===== config.mk =====
export PLATFORM = ihp-sg13g2
export DESIGN_NAME = uart_tx
export DESIGN_NICKNAME = d
export VERILOG_FILES = /design/src/rtl/uart_pkg.sv /design/src/rtl/uart_baud_cnt.sv /design/src/rtl/uart_tx.sv
export SDC_FILE = /design/constraint.sdc
export NUM_CORES = 1
export LEC_CHECK = 0
export BUFFER_PORTS_ARGS = -buffer_cell sg13g2_buf_2
export CAP_MARGIN = 20
export CORE_MARGIN = 25
export CORE_UTILIZATION = 64
export DETAILED_ROUTE_END_ITERATION = 8
export HOLD_SLACK_MARGIN = 0.08
export PLACE_DENSITY = 0.86
export SYNTH_ARGS = -nofsm -noshare
export SYNTH_HDL_FRONTEND = slang
export SYNTH_SLANG_ARGS = --single-unit

===== constraint.sdc =====
create_clock -name clk -period 3.5 [get_ports clk]
set_input_delay 0.7 -clock clk [delete_from_list [all_inputs] [get_ports clk]]
set_output_delay 0.7 -clock clk [all_outputs]
set_load 0.03 [all_outputs]

===== src/rtl/uart_pkg.sv =====
// Shared UART definitions: TX FSM state encoding, data width, default bit divider.
// Parity state is present only when UART_TX_PARITY_EN is defined.
package uart_pkg;

   localparam int unsigned UART_DATA_W      = 8;
   localparam int unsigned UART_CLK_DIV_DEF = 868;

   typedef enum logic [2:0] {
      ST_IDLE   = 3'd0,
      ST_POP    = 3'd1,
      ST_LOAD   = 3'd2,
      ST_START  = 3'd3,
      ST_DATA   = 3'd4,
`ifdef UART_TX_PARITY_EN
      ST_PARITY = 3'd5,
`endif
      ST_STOP   = 3'd6
   } uart_tx_state_e;

endpackage


===== src/rtl/uart_baud_cnt.sv =====
// Bit-period divider: counts 0..CLK_DIV-1 and wraps, flagging bit_end on the last count.
module uart_baud_cnt
   import uart_pkg::*;
#(
   parameter int unsigned CLK_DIV = UART_CLK_DIV_DEF,
   parameter int unsigned DIV_WID = 16
) (
   input  logic clk,
   input  logic nrst,
   input  logic clr,
   output logic bit_end
);

   logic [DIV_WID-1:0] cnt_q, cnt_d;

   assign bit_end = (cnt_q == DIV_WID'(CLK_DIV - 1));

   always_comb begin
      cnt_d = cnt_q + DIV_WID'(1);
      if (clr || bit_end) begin
         cnt_d = '0;
      end
   end

   always_ff @(posedge clk) begin
      if (!nrst) begin
         cnt_q <= '0;
      end else begin
         cnt_q <= cnt_d;
      end
   end

endmodule


===== src/rtl/uart_tx.sv =====
// UART transmitter draining the TX byte FIFO onto txd as 8N1.
// Defining UART_TX_PARITY_EN adds an even-parity bit (8E1).
module uart_tx
   import uart_pkg::*;
#(
   parameter int unsigned CLK_DIV = UART_CLK_DIV_DEF,
   parameter int unsigned DIV_WID = 16
) (
   input  logic                   clk,
   input  logic                   nrst,
   input  logic                   fifo_empty,
   output logic                   fifo_pop,
   input  logic [UART_DATA_W-1:0] fifo_data,
   output logic                   txd,
   output logic                   busy
);

   uart_tx_state_e         state_q, state_d;
   logic [UART_DATA_W-1:0] shreg_q, shreg_d;
   logic [2:0]             bit_idx_q, bit_idx_d;
   logic                   txd_q, txd_d;
   logic                   bit_end;
   logic                   div_clr;
`ifdef UART_TX_PARITY_EN
   logic                   parity_q, parity_d;
`endif

   assign div_clr  = (state_q inside {ST_IDLE, ST_POP, ST_LOAD});
   assign fifo_pop = (state_q == ST_POP);
   assign busy     = (state_q != ST_IDLE);
   assign txd      = txd_q;

   uart_baud_cnt #(
      .CLK_DIV (CLK_DIV),
      .DIV_WID (DIV_WID)
   ) u_baud (
      .clk     (clk),
      .nrst    (nrst),
      .clr     (div_clr),
      .bit_end (bit_end)
   );

   always_comb begin
      state_d   = state_q;
      shreg_d   = shreg_q;
      bit_idx_d = bit_idx_q;
`ifdef UART_TX_PARITY_EN
      parity_d  = parity_q;
`endif
      case (state_q)
         ST_IDLE:  if (!fifo_empty) state_d = ST_POP;
         ST_POP:   state_d = ST_LOAD;
         ST_LOAD: begin
            shreg_d   = fifo_data;
            bit_idx_d = '0;
`ifdef UART_TX_PARITY_EN
            parity_d  = ^fifo_data;
`endif
            state_d   = ST_START;
         end
         ST_START: if (bit_end) state_d = ST_DATA;
         ST_DATA: begin
            if (bit_end) begin
               shreg_d = {1'b0, shreg_q[UART_DATA_W-1:1]};
               if (bit_idx_q == 3'd7) begin
`ifdef UART_TX_PARITY_EN
                  state_d = ST_PARITY;
`else
                  state_d = ST_STOP;
`endif
               end else begin
                  bit_idx_d = bit_idx_q + 3'd1;
               end
            end
         end
`ifdef UART_TX_PARITY_EN
         ST_PARITY: if (bit_end) state_d = ST_STOP;
`endif
         ST_STOP:  if (bit_end) state_d = ST_IDLE;
         default:  state_d = ST_IDLE;
      endcase

      // txd is registered from the upcoming state so the line changes on the transition edge.
      case (state_d)
         ST_START:  txd_d = 1'b0;
         ST_DATA:   txd_d = shreg_d[0];
`ifdef UART_TX_PARITY_EN
         ST_PARITY: txd_d = parity_q;
`endif
         default:   txd_d = 1'b1;
      endcase
   end

   always_ff @(posedge clk) begin
      if (!nrst) begin
         state_q   <= ST_IDLE;
         shreg_q   <= '0;
         bit_idx_q <= '0;
         txd_q     <= 1'b1;
`ifdef UART_TX_PARITY_EN
         parity_q  <= 1'b0;
`endif
      end else begin
         state_q   <= state_d;
         shreg_q   <= shreg_d;
         bit_idx_q <= bit_idx_d;
         txd_q     <= txd_d;
`ifdef UART_TX_PARITY_EN
         parity_q  <= parity_d;
`endif
      end
   end

endmodule


### Yosys cells after proc, flatten, opt, wreduce, memory -nomap -nowiden

Index checks and enable logic that the tools add are counted.

| storage, ports and cells | value |
|---|---|
| register bits after elaboration | 31 |
| input bits | 11 |
| output and inout bits | 3 |
| word-level logic and storage cells | 40 |

| cells by class | value |
|---|---|
| $add $sub $neg | 2 |
| equality and inequality tests | 11 |
| muxes and demuxes | 12 |
| bitwise gates (word level) | 1 |
| reduce and logical (&&, ||, !) cells | 8 |

Operators by type and width:

| cell | number |
|---|---|
| 2-to-1 mux 3 bit | 7 |
| one-hot mux 3 bit (6 select lines) | 1 |
| adder 16 x 1 -> 16 bit (second input constant) | 1 |
| equality test 16 x 10 -> 1 bit (second input constant) | 1 |
| one-hot mux 8 bit (2 select lines) | 1 |
| equality test 3 bit (second input constant) | 4 |
| equality test 3 x 2 -> 1 bit (second input constant) | 3 |
| 2-to-1 mux 8 bit | 1 |
| one-hot mux 3 bit (2 select lines) | 1 |
| nonzero test 3 bit | 2 |
| adder 3 x 1 -> 3 bit (second input constant) | 1 |
| equality test 3 x 1 -> 1 bit (second input constant) | 1 |
| zero test 3 bit | 1 |
| AND reduction 3 bit | 1 |
| inequality test 2 x 1 -> 1 bit (second input constant) | 1 |
| inequality test 2 bit (second input constant) | 1 |
| one-hot mux 1 bit (2 select lines) | 1 |
| AND reduction 2 bit | 1 |
| nonzero test 2 bit | 1 |
| OR reduction 2 bit | 1 |
| logical OR 1 bit | 1 |
| inverter 1 bit | 1 |

### Logic depth before layout (Yosys ltp)

Gate-level depths: netlist of run 1.

| depth | value |
|---|---|
| word-level depth | 6 |
| mapped depth | 7 |
| gate-level depth less buffers | 5 |

### By module

A second synthesis of run 1 with hierarchy kept.

| unflattened totals | value |
|---|---|
| cells, all modules | 182 |
| area, all modules | 3113.1 um^2 |

Modules (own cells, without submodules):

| module | times used | cells an instance | area an instance (um^2) | seq. area each (um^2) |
|---|---|---|---|---|
| uart_tx | 1 | 98 | 1610.8 | 734.8 |
| uart_baud_cnt | 1 | 84 | 1502.3 | 783.8 |

### Worst setup path after synthesis of run 1

OpenSTA, ideal clock, no wires.

| timing path | value |
|---|---|
| path kind | register to output |
| start point | register state_q[2] |
| end point | output fifo_pop |
| data arrival time | 0.652 ns |
| required time | 2.800 ns |
| slack | 2.148 ns |
| cell stages (with the launch flop) | 4 |
| cell sequence | dfrbpq_1 -> buf_1 -> nand2b_1 -> nor2_1 |

| on the way | value |
|---|---|
| cells in the longest elaborated chain, start to end | 1 |

RTL lines:

| what | RTL line | text |
|---|---|---|
| from (decl) | uart_tx.sv:18 | `uart_tx_state_e state_q, state_d;` |
| from (signal assigned) | uart_tx.sv:104 | `state_q <= state_d;` |
| equality test 3 x 1 -> 1 bit | uart_tx.sv:29 | `assign fifo_pop = (state_q == ST_POP);` |
| to (decl) | uart_tx.sv:12 | `output logic fifo_pop,` |

Every way passes these cells.

### Worst setup path in the final report of run 1

| timing path | value |
|---|---|
| start point | register u_baud.cnt_q[0] |
| end point | register u_baud.cnt_q[6] |

| on the way | value |
|---|---|
| cells in the longest elaborated chain, start to end | 3 |

RTL lines:

| what | RTL line | text |
|---|---|---|
| from (decl) | uart_baud_cnt.sv:14 | `logic [DIV_WID-1:0] cnt_q, cnt_d;` |
| from (signal assigned) | uart_baud_cnt.sv:29 | `cnt_q <= cnt_d;` |
| branches (longest 3 deep; another with adder 16 x 1 -> 16 bit) | -- |  |

Several ways; the timed one is not identified.
A chain may end at the register's enable or synchronous reset.

==> results of run 1 <==
-- final timing paths --
check                                           startpoint                         end  slack (ns)  cells after the start
worst max register to register  u_baud.cnt_q[0]$_SDFF_PP0_  u_baud.cnt_q[6]$_SDFF_PP0_        2.01                      6
worst max-delay path            u_baud.cnt_q[0]$_SDFF_PP0_  u_baud.cnt_q[6]$_SDFF_PP0_        2.01                      6
worst min-delay path               shreg_q[3]$_SDFFE_PN0P_     shreg_q[3]$_SDFFE_PN0P_        0.32                      2
worst min register to register     shreg_q[3]$_SDFFE_PN0P_     shreg_q[3]$_SDFFE_PN0P_        0.32                      2
-- power by group through the flow --
stage	logic, mW	clock network, mW	registers, mW
after floorplan	0.125	0	0.553
after global placement	0.161	0	0.556
after detailed placement	0.166	0	0.558
after CTS	0.167	0.181	0.553
after global routing	0.190	0.195	0.557
final	0.168	0.176	0.553
-- cells by family after synthesis --
family | share of synthesized area [%]
and+or+nand+nor | 30.6
AOI/OAI and AO/OA | 10.9
DFF | 46.9
buffers and inverters | 4.54
xor gates and xnor gates | 6.28
muxes | 0.561
other | 0.224
-- flip-flops by register name, summed over array words and instances (netlist names) --
register and flops:
bit_idx_q 3, shreg_q 8, state_q 3, txd 1, u_baud.cnt_q 16
-- worst reg2reg max path, delay by kind of cell, from the launching register on --
kind | cells | stage delay [ns]
buffers and inverters | 1 | 0.20
flip-flops | 1 | 0.26
AND/OR/NAND/NOR | 5 | 0.90
-- routing by layer --
layer	GRT usage (%)	wire length, um	vias up
Metal1	-	-	790
Metal2	15.7	2970	697
Metal3	7.58	2140	61
Metal4	0	244	0
Metal5	0	0	-
-- cells in the final DEF, fill, tap and decap left out, drive strengths merged --
master and n:
tiehi 31, nand3 15, inv 8, nand2 9, dfrbpq 31, mux2 1
xor2 9, nor3 4, a22oi 4, a21oi 15, and4 4, a21o 2
a221oi 7, nand2b 9, or3 1, or2 3, nand4 5, nand3b 1
and2 1, nor2 23, nor2b 7, nor4 6, and3 8, o21ai 5
or4 3, xnor2 5, buf 31
-- cell type report --
cell class                 instances  share of cell area, %
multi-input combinational        147                   42.6
sequential                        31                   41.5
inverter                           7                   1.04
timing repair buffer              22                   5.00
clock buffer                       9                   3.57
clock inverter                     1                  0.149
tie                               31                   6.14
==> impl_summary.md, run 1 <==
Clock tree
The quantity of gates resized following cts is 0. The cell sitting at the root of the clock tree is a sg13g2_buf_4. The TritonCTS clock tree is done.

The level count of the clock H-tree is 3. The post-CTS setup-driven buffer insertion count is 0. The count of hold-fix buffers inserted at cts is 0.

The latest clock arrival within the worst-skew pair is around 0.22 ns. The number of buffers created by CTS is 9. The clock sink count is 31. The clock transition at the register clock pins on the worst setup and hold paths after CTS is 0.04 ns. Counting along the longest clock path gives a buffer depth of 2.

Yosys
The number of different library cells in the post-synthesis netlist is 31. sg13g2_dfrbpq_1 takes more of the synthesized area than any other cell. The flop and latch count out of synthesis is 31. The prevailing post-synth register cell is sg13g2_dfrbpq_1. After synthesis, the most frequently instantiated cells are sg13g2_dfrbpq_1 (31), sg13g2_nor2_1 (20), sg13g2_a21oi_1 (15), sg13g2_nand3_1 (15). The portion of the post-synthesis area used by sequential elements is 46.9%.

In this run the biggest area consumer among cell types represents 46.9% of the synthesized area. The cell with the most instances after synthesis is sg13g2_dfrbpq_1. The synthesized netlist cell count is between 150 and 200. The number of synthesis warnings is 1. Dividing the synthesized area by the synthesized cell count gives 16.5 um^2. Yosys attributes the largest share of cell area to sg13g2_dfrbpq_1 (47%), sg13g2_nor2_1 (4.5%), sg13g2_a21oi_1 (4.2%). The cell area after synthesis is 3240 um^2.

Timing
The achievable clock frequency is 669 MHz. The pin slew with the least headroom to its limit is roughly 0.34 ns. The setup clock skew after layout is between 0.005 and 0.006 ns. The max-fanout violation count is 0. The final worst hold slack is 0.324 ns. Setup repair after global routing left no endpoint under its margin.

Of the available clock period, the critical path in the final layout requires a little over two fifths. The post-layout worst setup margin is 2.01 ns. Measured against its own limit, the worst slew margin works out to between 80% and 90%. The shortest period the worst path allows is 1.49 ns. The final hold violation count is 0. For the final routed database, the setup TNS stands at 0 ns. The max-slew violation count was 0. Setup violations remaining at the end of the flow were counted as 0.

Floorplan
The tap cell count is 0. The floorplan step defined a die boundary enclosing 14700 um^2. The cell row count is 18. The die is 121 um wide. The overall die height is 121 um. The total I/O pin count is 14. The region available for standard cell placement spans between 4000 and 5000 um^2. For this configuration, the core starts out at a cell density of 67.4%.

Cells and area
The number of nets in the layout is between 200 and 300. The ratio of cells with drive above 1 in the final layout is 11.7%. The register area is 1520 um^2. The total of fill cells in the finished design is 211. Relative to the synthesized area, the layout overhead comes to 13.2%.

The count of cells in the finished layout, fillers not included, comes to 248. With fillers left out, the area of the finished cells amounts to 3660 um^2. The area occupied by multi-input gates is 1560 um^2.

The end-of-flow core utilization is 76.3%. The count of inserted antenna diode cells is 0.

Route
The count of nets left with antenna violations after detail routing is 0. The via count is between 1500 and 2000. The pre-antenna-repair detailed-routing pass consisted of 4 iterations. The via-per-instance ratio is 6.24. The per-cell routed wire length is 21.6 um.

In this run, the number of DRC markers left after iteration 0 of detailed routing was 230. For this run, design rule violations remaining after detail routing come to 0. Summed over all layers, the routed wires come to 5360 um.

Worst setup path
The maximum fanout along the worst path is 8. The critical path goes through nand4_1 -> or4_1 -> nor2_2 -> or3_1 -> buf_1 -> nor2_1. The slowest library cell on the worst path is sg13g2_dfrbpq_1. The largest single stage delay on the critical path is 0.26 ns. At the worst endpoint, the arrival time is ~1.6 ns. The kind of critical path is flip-flop to flip-flop.

The number of buffers and inverters on the critical path is 1. The nature of the critical path endpoint is a flip-flop. The kind of cell adding the most delay to the critical path is simple AND/OR/NAND/NOR gates. The startpoint type of the worst setup path is a flip-flop. The critical path required time is 3.60 ns.

Global route
The first-pass GRT wire length is 9190 um. The initial antenna violation count is 0. The pin count of the biggest net entering global routing is 9. The global-route usage over all layers is around 5.6%. The number of global-route vias before repair came to 1523. The overall overflow remaining after global route is 0.

Pwr
The net switching fraction of the power is between 20% and 30%. The share of total power dissipated in combinational logic is approximately a fifth. The leakage component of the power is ~86 nW.

Across the VDD grid, the largest voltage drop is 1.55 mV. The clock power share is 19.6%. For this design the total switching power over the nets is 0.204 mW. The internal power of the cells is 0.692 mW. Dividing total power by cell area gives a power density of 245 nW/um^2. Sequential cells burn 61.6% of the power.

The design draws 0.896 mW.

Placed design
Buffers placed on the I/O ports in this run total 13. At the end of routability-driven placement, the weighted congestion stood at 0.526. The detailed placement HPWL is 4210 um.

The cell area reported after detailed placement is 3530 um^2. The setup slack at placement is 1.92 ns. The cell count after placement is 238.

Worst hold path
In this run the worst hold path is classified as flip-flop to flip-flop.

Run status
The flow ran to the end, and the final reports show no timing, DRC or antenna violations.

Flow run
The max-capacitance violation count is 0.
Note: power is estimated with default switching activity, not from simulation.
==> run 2, diff against run 1 <==
--- a/config.mk
+++ b/config.mk
@@ -8,10 +8,10 @@
 export BUFFER_PORTS_ARGS = -buffer_cell sg13g2_buf_2
 export CAP_MARGIN = 20
 export CORE_MARGIN = 25
-export CORE_UTILIZATION = 64
+export CORE_UTILIZATION = 59
 export DETAILED_ROUTE_END_ITERATION = 8
 export HOLD_SLACK_MARGIN = 0.08
-export PLACE_DENSITY = 0.86
+export PLACE_DENSITY = 0.8
 export SYNTH_ARGS = -nofsm -noshare
 export SYNTH_HDL_FRONTEND = slang
 export SYNTH_SLANG_ARGS = --single-unit
==> constraint.sdc (replaced) <==
create_clock -name clk -period 1.4 [get_ports clk]
set_input_delay 0.28 -clock clk [delete_from_list [all_inputs] [get_ports clk]]
set_output_delay 0.28 -clock clk [all_outputs]
set_load 0.03 [all_outputs]
==> run 2 against run 1 <==
- non-clock buffer count rose by 9
- count of clock-buffer cells in the layout is the same
- critical path depth increased by 1
- clock power grew 140%
- via count rose by 0.52%
- sequential share of layout area fell by 0.92 points
- utilization decreased by 5.3 points
- die area up 4.9%
- final cell count grew 3.6%
- total power up 150%
- sequential power increased to 2.5 times the previous value
- first-iteration DRC count is 24% lower
- critical endpoint is now shreg_q[3]$_SDFFE_PN0P_
==> impl_summary.md, run 2 (synthesis gave the netlist of run 1 again) <==
Run status
The flow ran to the end, and the final reports show no timing, DRC or antenna violations.

Floorplan
The tap cell count is 0. The cell row count is 19. The die span in x is 124 um.

In this run the count of I/O pins placed on the die edge is 14. The die covers about 15000 um^2. The core region is 5270 um^2. For this configuration, the core starts out at a cell density of 61.3%.

The floorplan step set the die height to ~120 um.

Clock tree
After clock tree synthesis, the clock-pin slew on the worst setup and hold paths is 0.04 ns. The count of hold-fix buffers inserted at cts is 0. Clock tree synthesis selected as its root buffer the cell sg13g2_buf_4. The clock sink count is 31.

Clock latency on the worst-skew pair, taken at its later pin, is 0.21 ns. The clock passes through at most 2 buffers. The number of buffers created by CTS is 9. CTS built an H-tree with a depth of 3. The TritonCTS clock tree is done.

Timing
Dividing the final minimum period by the clock period gives between 90% and 100%. Setup repair after global routing left no endpoint under its margin. For the pin with the worst max-slew slack, the measured transition is between 0.2 and 0.25 ns.

The achievable clock frequency is 774 MHz. The max-slew violation count is 0. Setup slack on the critical path of the routed design comes to 0.108 ns. After routing, the total negative slack on setup checks comes to 0 ns. The setup clock skew after layout is a little over 0.004 ns. The final hold violation count was 0. The shortest period the worst path allows is 1.29 ns.

Hold timing on the final database bottoms out at a slack of 0.269 ns. The worst slew margin relative to its limit is 91.2%. The max-fanout violation count came to 0. Setup violations remaining at the end of the flow were counted as 0.

Route
The total iterations of the first detailed-routing run is 4. The number of DRC violations after detailed routing is 0. The detailed router finished its first iteration with 174 violations. The wire length after detailed routing is 5550 um. The count of nets left with antenna violations after detail routing is 0. For this block, the via count after detailed routing is 1556.

Dividing the detail-routed wire length by the instance count gives 21.6 um. The via-per-instance ratio is about 6.1.

Cells and area
The end-of-flow core utilization is a little under three quarters. In the final layout, the multi-input gates occupy 1570 um^2. The library cells used most frequently in the layout, excluding fill and tap cells, are sg13g2_dfrbpq_1 (31), sg13g2_tiehi (31), sg13g2_nor2_1 (20), sg13g2_buf_2 (16).

The number of nets in the layout is roughly 270. The register with the most flip-flops in the layout has 16 of them. The register area is 1520 um^2. In the final layout, the share of cells above drive strength 1 is 13.2%. The relative area change from synthesis to final layout is 15.8%.

The register with the most flip-flops in the final layout is u_baud.cnt_q. Excluding fillers, the count of instances in the completed layout stands at 257. The total of fill cells in the finished design is 247. The number of antenna diodes in the final layout is 0. The largest registers in the layout are u_baud.cnt_q: 16 flops, shreg_q: 8 flops.

Global route
The number of global-route vias before repair is 1556. For this run the aggregate overflow at the end of global routing stands at 0. The first global-routing pass estimated between 9000 and 10000 um of wire. Global routing used around 5.3% of the available tracks across all layers. Entering global routing, the biggest net connects 9 pins. The initial antenna violation count is 0.

Worst setup path
In this run the worst path has a maximum fanout of 7. The nature of the critical path endpoint is a flip-flop. The critical path is of the flip-flop to flip-flop type.

The critical path required time is ~1.5 ns. The startpoint type of the worst setup path is a flip-flop. At the worst endpoint, the arrival time is 1.38 ns.

Pwr
The worst-case IR drop observed on VDD is 4.33 mV. The leakage component of the power is 113 nW. The areal power density over the cells is 598 nW/um^2.

Placed design
Routability-driven placement finished with a final weighted congestion of between 0.4 and 0.5. Detailed placement ended at an HPWL of 4310 um. The setup slack at placement is 0.0826 ns. During placement, the flow inserted port buffers numbering 13. The cell count after placement is 242.

Flow run
Across the run, the number of max-cap violations was 0.

Worst hold path
The min-delay analysis places its worst path in the category input pin to flip-flop.
-- run 2: cell types whose count changed in the layout (fill, tap and decap cells not counted), sizes merged --
cell	change
buf	+9
-- run 2: routing by layer --
metal   up-vias  routed length (um)  global-route usage [%]
Metal1      809                   -                       -
Metal2      675                3150                    15.1
Metal3       72                2040                    6.98
Metal4        0                 354                   0.119
Metal5        -                   0                       0
-- run 2: worst paths after layout --
kind              slack [ns]                  startpoint                        end  cells past startpoint
setup / recovery        0.11  u_baud.cnt_q[1]$_SDFF_PP0_    shreg_q[3]$_SDFFE_PN0P_                      7
hold / removal          0.27                        nrst             txd$_SDFF_PN1_                      2
setup reg to reg        0.11  u_baud.cnt_q[1]$_SDFF_PP0_    shreg_q[3]$_SDFFE_PN0P_                      7
hold reg to reg         0.33   bit_idx_q[2]$_SDFFE_PN0P_  bit_idx_q[2]$_SDFFE_PN0P_                      2
-- run 2: power breakdown --
part / internal, mW / switching [mW] / total (mW)
sequential: 1.33 / 0.0541 / 1.39
combinational: 0.167 / 0.256 / 0.423
clock: 0.236 / 0.194 / 0.431
-- run 2: cell type report --
class | instances | area share, %
tie cells | 31 | 6.00
repair buffers | 31 | 6.78
multi-input cells | 147 | 42.0
clock inverters | 1 | 0.145
clock buffers | 9 | 3.49
flip-flops and latches | 31 | 40.5
inverters | 7 | 1.02
-- run 2: through the flow --
step | power, mW | instance area, um^2
final | 2.24 | 3750
after CTS | 2.25 | 3690
after global placement | 1.80 | 3560
after detailed placement | 1.82 | 3560
after floorplan | 1.70 | 3450
after global routing | 2.35 | 3750
-- run 2: what timing repair did --
action,in CTS,in global routing
gates resized for setup,0,2
endpoints found under the setup margin,0,21
setup buffers,0,5
-- run 2: critical path, stage by stage, from the launching register on --
cell             delay [ns]
sg13g2_dfrbpq_1        0.24
sg13g2_nand4_1         0.13
sg13g2_buf_2           0.12
sg13g2_nor4_2          0.16
sg13g2_nand4_1         0.18
sg13g2_buf_1           0.17
sg13g2_nand3_1         0.08
sg13g2_a21oi_1         0.07
==> run 3, diff against run 2 <==
--- a/config.mk
+++ b/config.mk
@@ -8,10 +8,11 @@
 export BUFFER_PORTS_ARGS = -buffer_cell sg13g2_buf_2
 export CAP_MARGIN = 20
 export CORE_MARGIN = 25
-export CORE_UTILIZATION = 59
+export CORE_UTILIZATION = 54
 export DETAILED_ROUTE_END_ITERATION = 8
 export HOLD_SLACK_MARGIN = 0.08
-export PLACE_DENSITY = 0.8
+export PLACE_DENSITY = 0.77
+export SKIP_LAST_GASP = 1
 export SYNTH_ARGS = -nofsm -noshare
 export SYNTH_HDL_FRONTEND = slang
 export SYNTH_SLANG_ARGS = --single-unit
==> constraint.sdc (replaced) <==
create_clock -name clk -period 1.1 [get_ports clk]
set_input_delay 0.22 -clock clk [delete_from_list [all_inputs] [get_ports clk]]
set_output_delay 0.22 -clock clk [all_outputs]
set_load 0.03 [all_outputs]
==> run 3 against run 2 <==
- register-to-register slack lost 0.19 ns
- final area grew 12%
- clock skew grew 0.0076 ns
- first-iteration DRC count shrank 21%
- utilization grew 1.5 points
- largest cell class unchanged
- final cell count grew 17%
- wire length grew 9.1%
- sequential power grew 27%
- the flow now finishes with violations (setup timing)
- via count grew 11%
- combinational power grew 48%
- highest routed layer unchanged
==> impl_summary.md, run 3 (synthesis gave the netlist of run 1 again) <==
Run status
The run finished, with violations left. The checks that failed: setup timing.

Clock tree
The latest clock arrival within the worst-skew pair is 0.23 ns. After clock tree synthesis, the clock-pin slew on the worst setup and hold paths is 0.04 ns. The TritonCTS clock tree is done.

The maximum clock path buffer count is 2. The level count of the clock H-tree is 3. The clock sink count is 31.

The root buffer cell chosen for the clock tree is sg13g2_buf_4. Counting the buffers created by CTS gives 9. Hold repair after CTS inserted 0 buffers.

Route
Dividing the detail-routed wire length by the instance count gives about 20 um. The via-per-instance ratio is about 5.8. The wire length after detailed routing is 6050 um. The count of nets left with antenna violations after detail routing is 0. The total iterations of the first detailed-routing run is 4. The detailed router finished its first iteration with roughly 140 violations. Summing over every cut layer, the via total after detailed routing is 1734.

The number of DRC violations after detailed routing is 0.

Timing
The shortest period the worst path allows is between 1 and 1.5 ns. The post-layout worst setup margin is -0.0846 ns. Setup repair after global routing could not meet its margin everywhere. Headroom to the max-slew limit came out at 91.5%. The max-fanout violation count is 0.

The count of endpoints failing setup in the final report is 29. The final cycle utilization of the critical path is 108%. The achievable clock frequency is about 840 MHz.

The max-slew violation count was 0. The final hold violation count is 0. Across all hold checks on the routed design, the worst slack comes to 0.170 ns. For the pin with the worst max-slew slack, the measured transition is approximately 0.21 ns. The setup clock skew after layout is between 0.01 and 0.015 ns.

Cells and area
The library cells used most frequently in the layout, excluding fill and tap cells, are sg13g2_buf_1 (52), sg13g2_tiehi (31), sg13g2_dfrbpq_1 (23), sg13g2_buf_2 (19), sg13g2_nand3_1 (15). The register with the most flip-flops in the layout has 16 of them. The filler cells instantiated in the layout total 277. The largest registers in the layout are u_baud.cnt_q: 16 flops, shreg_q: 8 flops.

The cell area after layout is between 4000 and 5000 um^2. Compared with the post-synthesis result, the final layout area differs by 30.2%. 0 antenna diodes ended up in the layout.

The register with the most flip-flops is u_baud.cnt_q. The leading cell type in the layout, fill and taps excluded is sg13g2_buf_1. The post-route netlist has between 20 and 25% of its cells at a drive strength greater than 1. The number of nets in the layout is slightly above 300.

Global route
Global routing used 5.46% of the available tracks across all layers. The first-pass GRT wire length is slightly below 10000 um. Entering global routing, the biggest net connects 9 pins.

The number of global-route vias before repair is 1700. The overall overflow remaining after global route is 0. The initial antenna violation count came to 0.

Worst setup path
The critical path required time is 1.20 ns. The startpoint type of the worst setup path is a flip-flop. The worst-case register-to-register setup slack is -0.08 ns. Of all nets on the critical path, the largest fanout is 3. The reg-to-reg critical path endpoint is bit_idx_q[1]$_SDFFE_PN0P_.

By startpoint and endpoint, the worst setup path is classified as flip-flop to flip-flop. The nature of the critical path endpoint is a flip-flop. The number of cells traversed by the worst register-to-register path is 6. The startpoint identified for the worst register-to-register timing path is u_baud.cnt_q[7]$_SDFF_PP0_. The arrival time at the worst endpoint is about 1.3 ns.

Pwr
Dividing total power by cell area gives a power density of 723 nW/um^2. The peak ir drop on the vdd network is 4.55 mV. The leakage component of the power is 119 nW.

Placed design
Detailed placement ended at an HPWL of 4350 um. The congestion estimate from routability-driven global placement came to 0.484. The setup slack at placement is -0.0988 ns.

The number of buffers added on ports is 13. Summing all placed instances gives a cell area of 3820 um^2.

Floorplan
In this run the count of I/O pins placed on the die edge is 14. The floorplan has 20 rows. The die footprint is 16200 um^2.

The core region is 5810 um^2. The overall die height is 127 um. The die span in x is 127 um. The effective utilization at floorplan is 55.7%. The tap cell count is 0.

Worst hold path
The terminating pin of the worst hold path is txd$_SDFF_PN1_. Along the worst hold path, the cell count comes to 2. The type of the worst min-delay path is input pin to flip-flop. The worst hold path begins at nrst.

Flow run
Across the run, the number of max-cap violations was 0.
==> run 3: worst max path at each step <==
stage,from,end,slack [ns],depth (start not counted)
4_1_cts,u_baud.cnt_q[7]$_SDFF_PP0_,bit_idx_q[1]$_SDFFE_PN0P_,-0.1,6
5_1_grt,u_baud.cnt_q[7]$_SDFF_PP0_,bit_idx_q[1]$_SDFFE_PN0P_,-0.17,6
3_3_place_gp,u_baud.cnt_q[1]$_SDFF_PP0_,bit_idx_q[2]$_SDFFE_PN0P_,-0.09,7
6_report,u_baud.cnt_q[7]$_SDFF_PP0_,bit_idx_q[1]$_SDFFE_PN0P_,-0.08,6
2_1_floorplan,u_baud.cnt_q[11]$_SDFF_PP0_,u_baud.cnt_q[9]$_SDFF_PP0_,-0.004,7
3_5_place_dp,u_baud.cnt_q[1]$_SDFF_PP0_,bit_idx_q[2]$_SDFFE_PN0P_,-0.1,7
==> run 3: per-stage QoR <==
stage | instances | TNS, ns | utilization [%] | total power, mW
2_1_floorplan | 226 | -0.0146 | - | 2.17
3_3_place_gp | 274 | -0.811 | 65.8 | 2.32
3_5_place_dp | 274 | -1.63 | 65.8 | 2.34
4_1_cts | 295 | -1.81 | 71.2 | 3.03
5_1_grt | 301 | -3.99 | 72.6 | 3.21
6_report | 301 | -1.92 | 72.6 | 3.05
==> run 3: final cells by class <==
| cell class | count | area (um^2) | area share, % |
|---|---|---|---|
| multi-input combinational | 147 | 1650 | 39.1 |
| inverter | 7 | 38.1 | 0.904 |
| clock inverter | 1 | 5.44 | 0.129 |
| clock buffer | 15 | 174 | 4.13 |
| sequential | 31 | 1530 | 36.4 |
| tie | 31 | 225 | 5.34 |
| timing repair buffer | 69 | 591 | 14.0 |
==> run 3: critical path: stages (launching register included) <==
cell	delay (ns)
sg13g2_dfrbpq_1	0.18
sg13g2_or4_1	0.26
sg13g2_nor4_2	0.14
sg13g2_nand4_1	0.19
sg13g2_buf_1	0.12
sg13g2_a21oi_1	0.08
sg13g2_a221oi_1	0.08
==> run 3: report_power, final <==
group	internal, mW	switching (mW)
combinational	0.281	0.344
clock	0.362	0.288
sequential	1.70	0.0698
==> run 3: repair_timing <==
item / 4_1_cts / 5_1_grt
pin swaps: 32 / 18
setup buffers: 5 / 7
endpoints found under the setup margin: 31 / 31
gates resized for setup: 18 / 12
==> run 3: metal layers <==
layer | vias up | global-route usage [%] | wire (um)
Metal5 | - | 0 | 0
Metal4 | 0 | 0 | 181
Metal3 | 49 | 7.36 | 2310
Metal2 | 783 | 15.5 | 3560
Metal1 | 902 | - | -
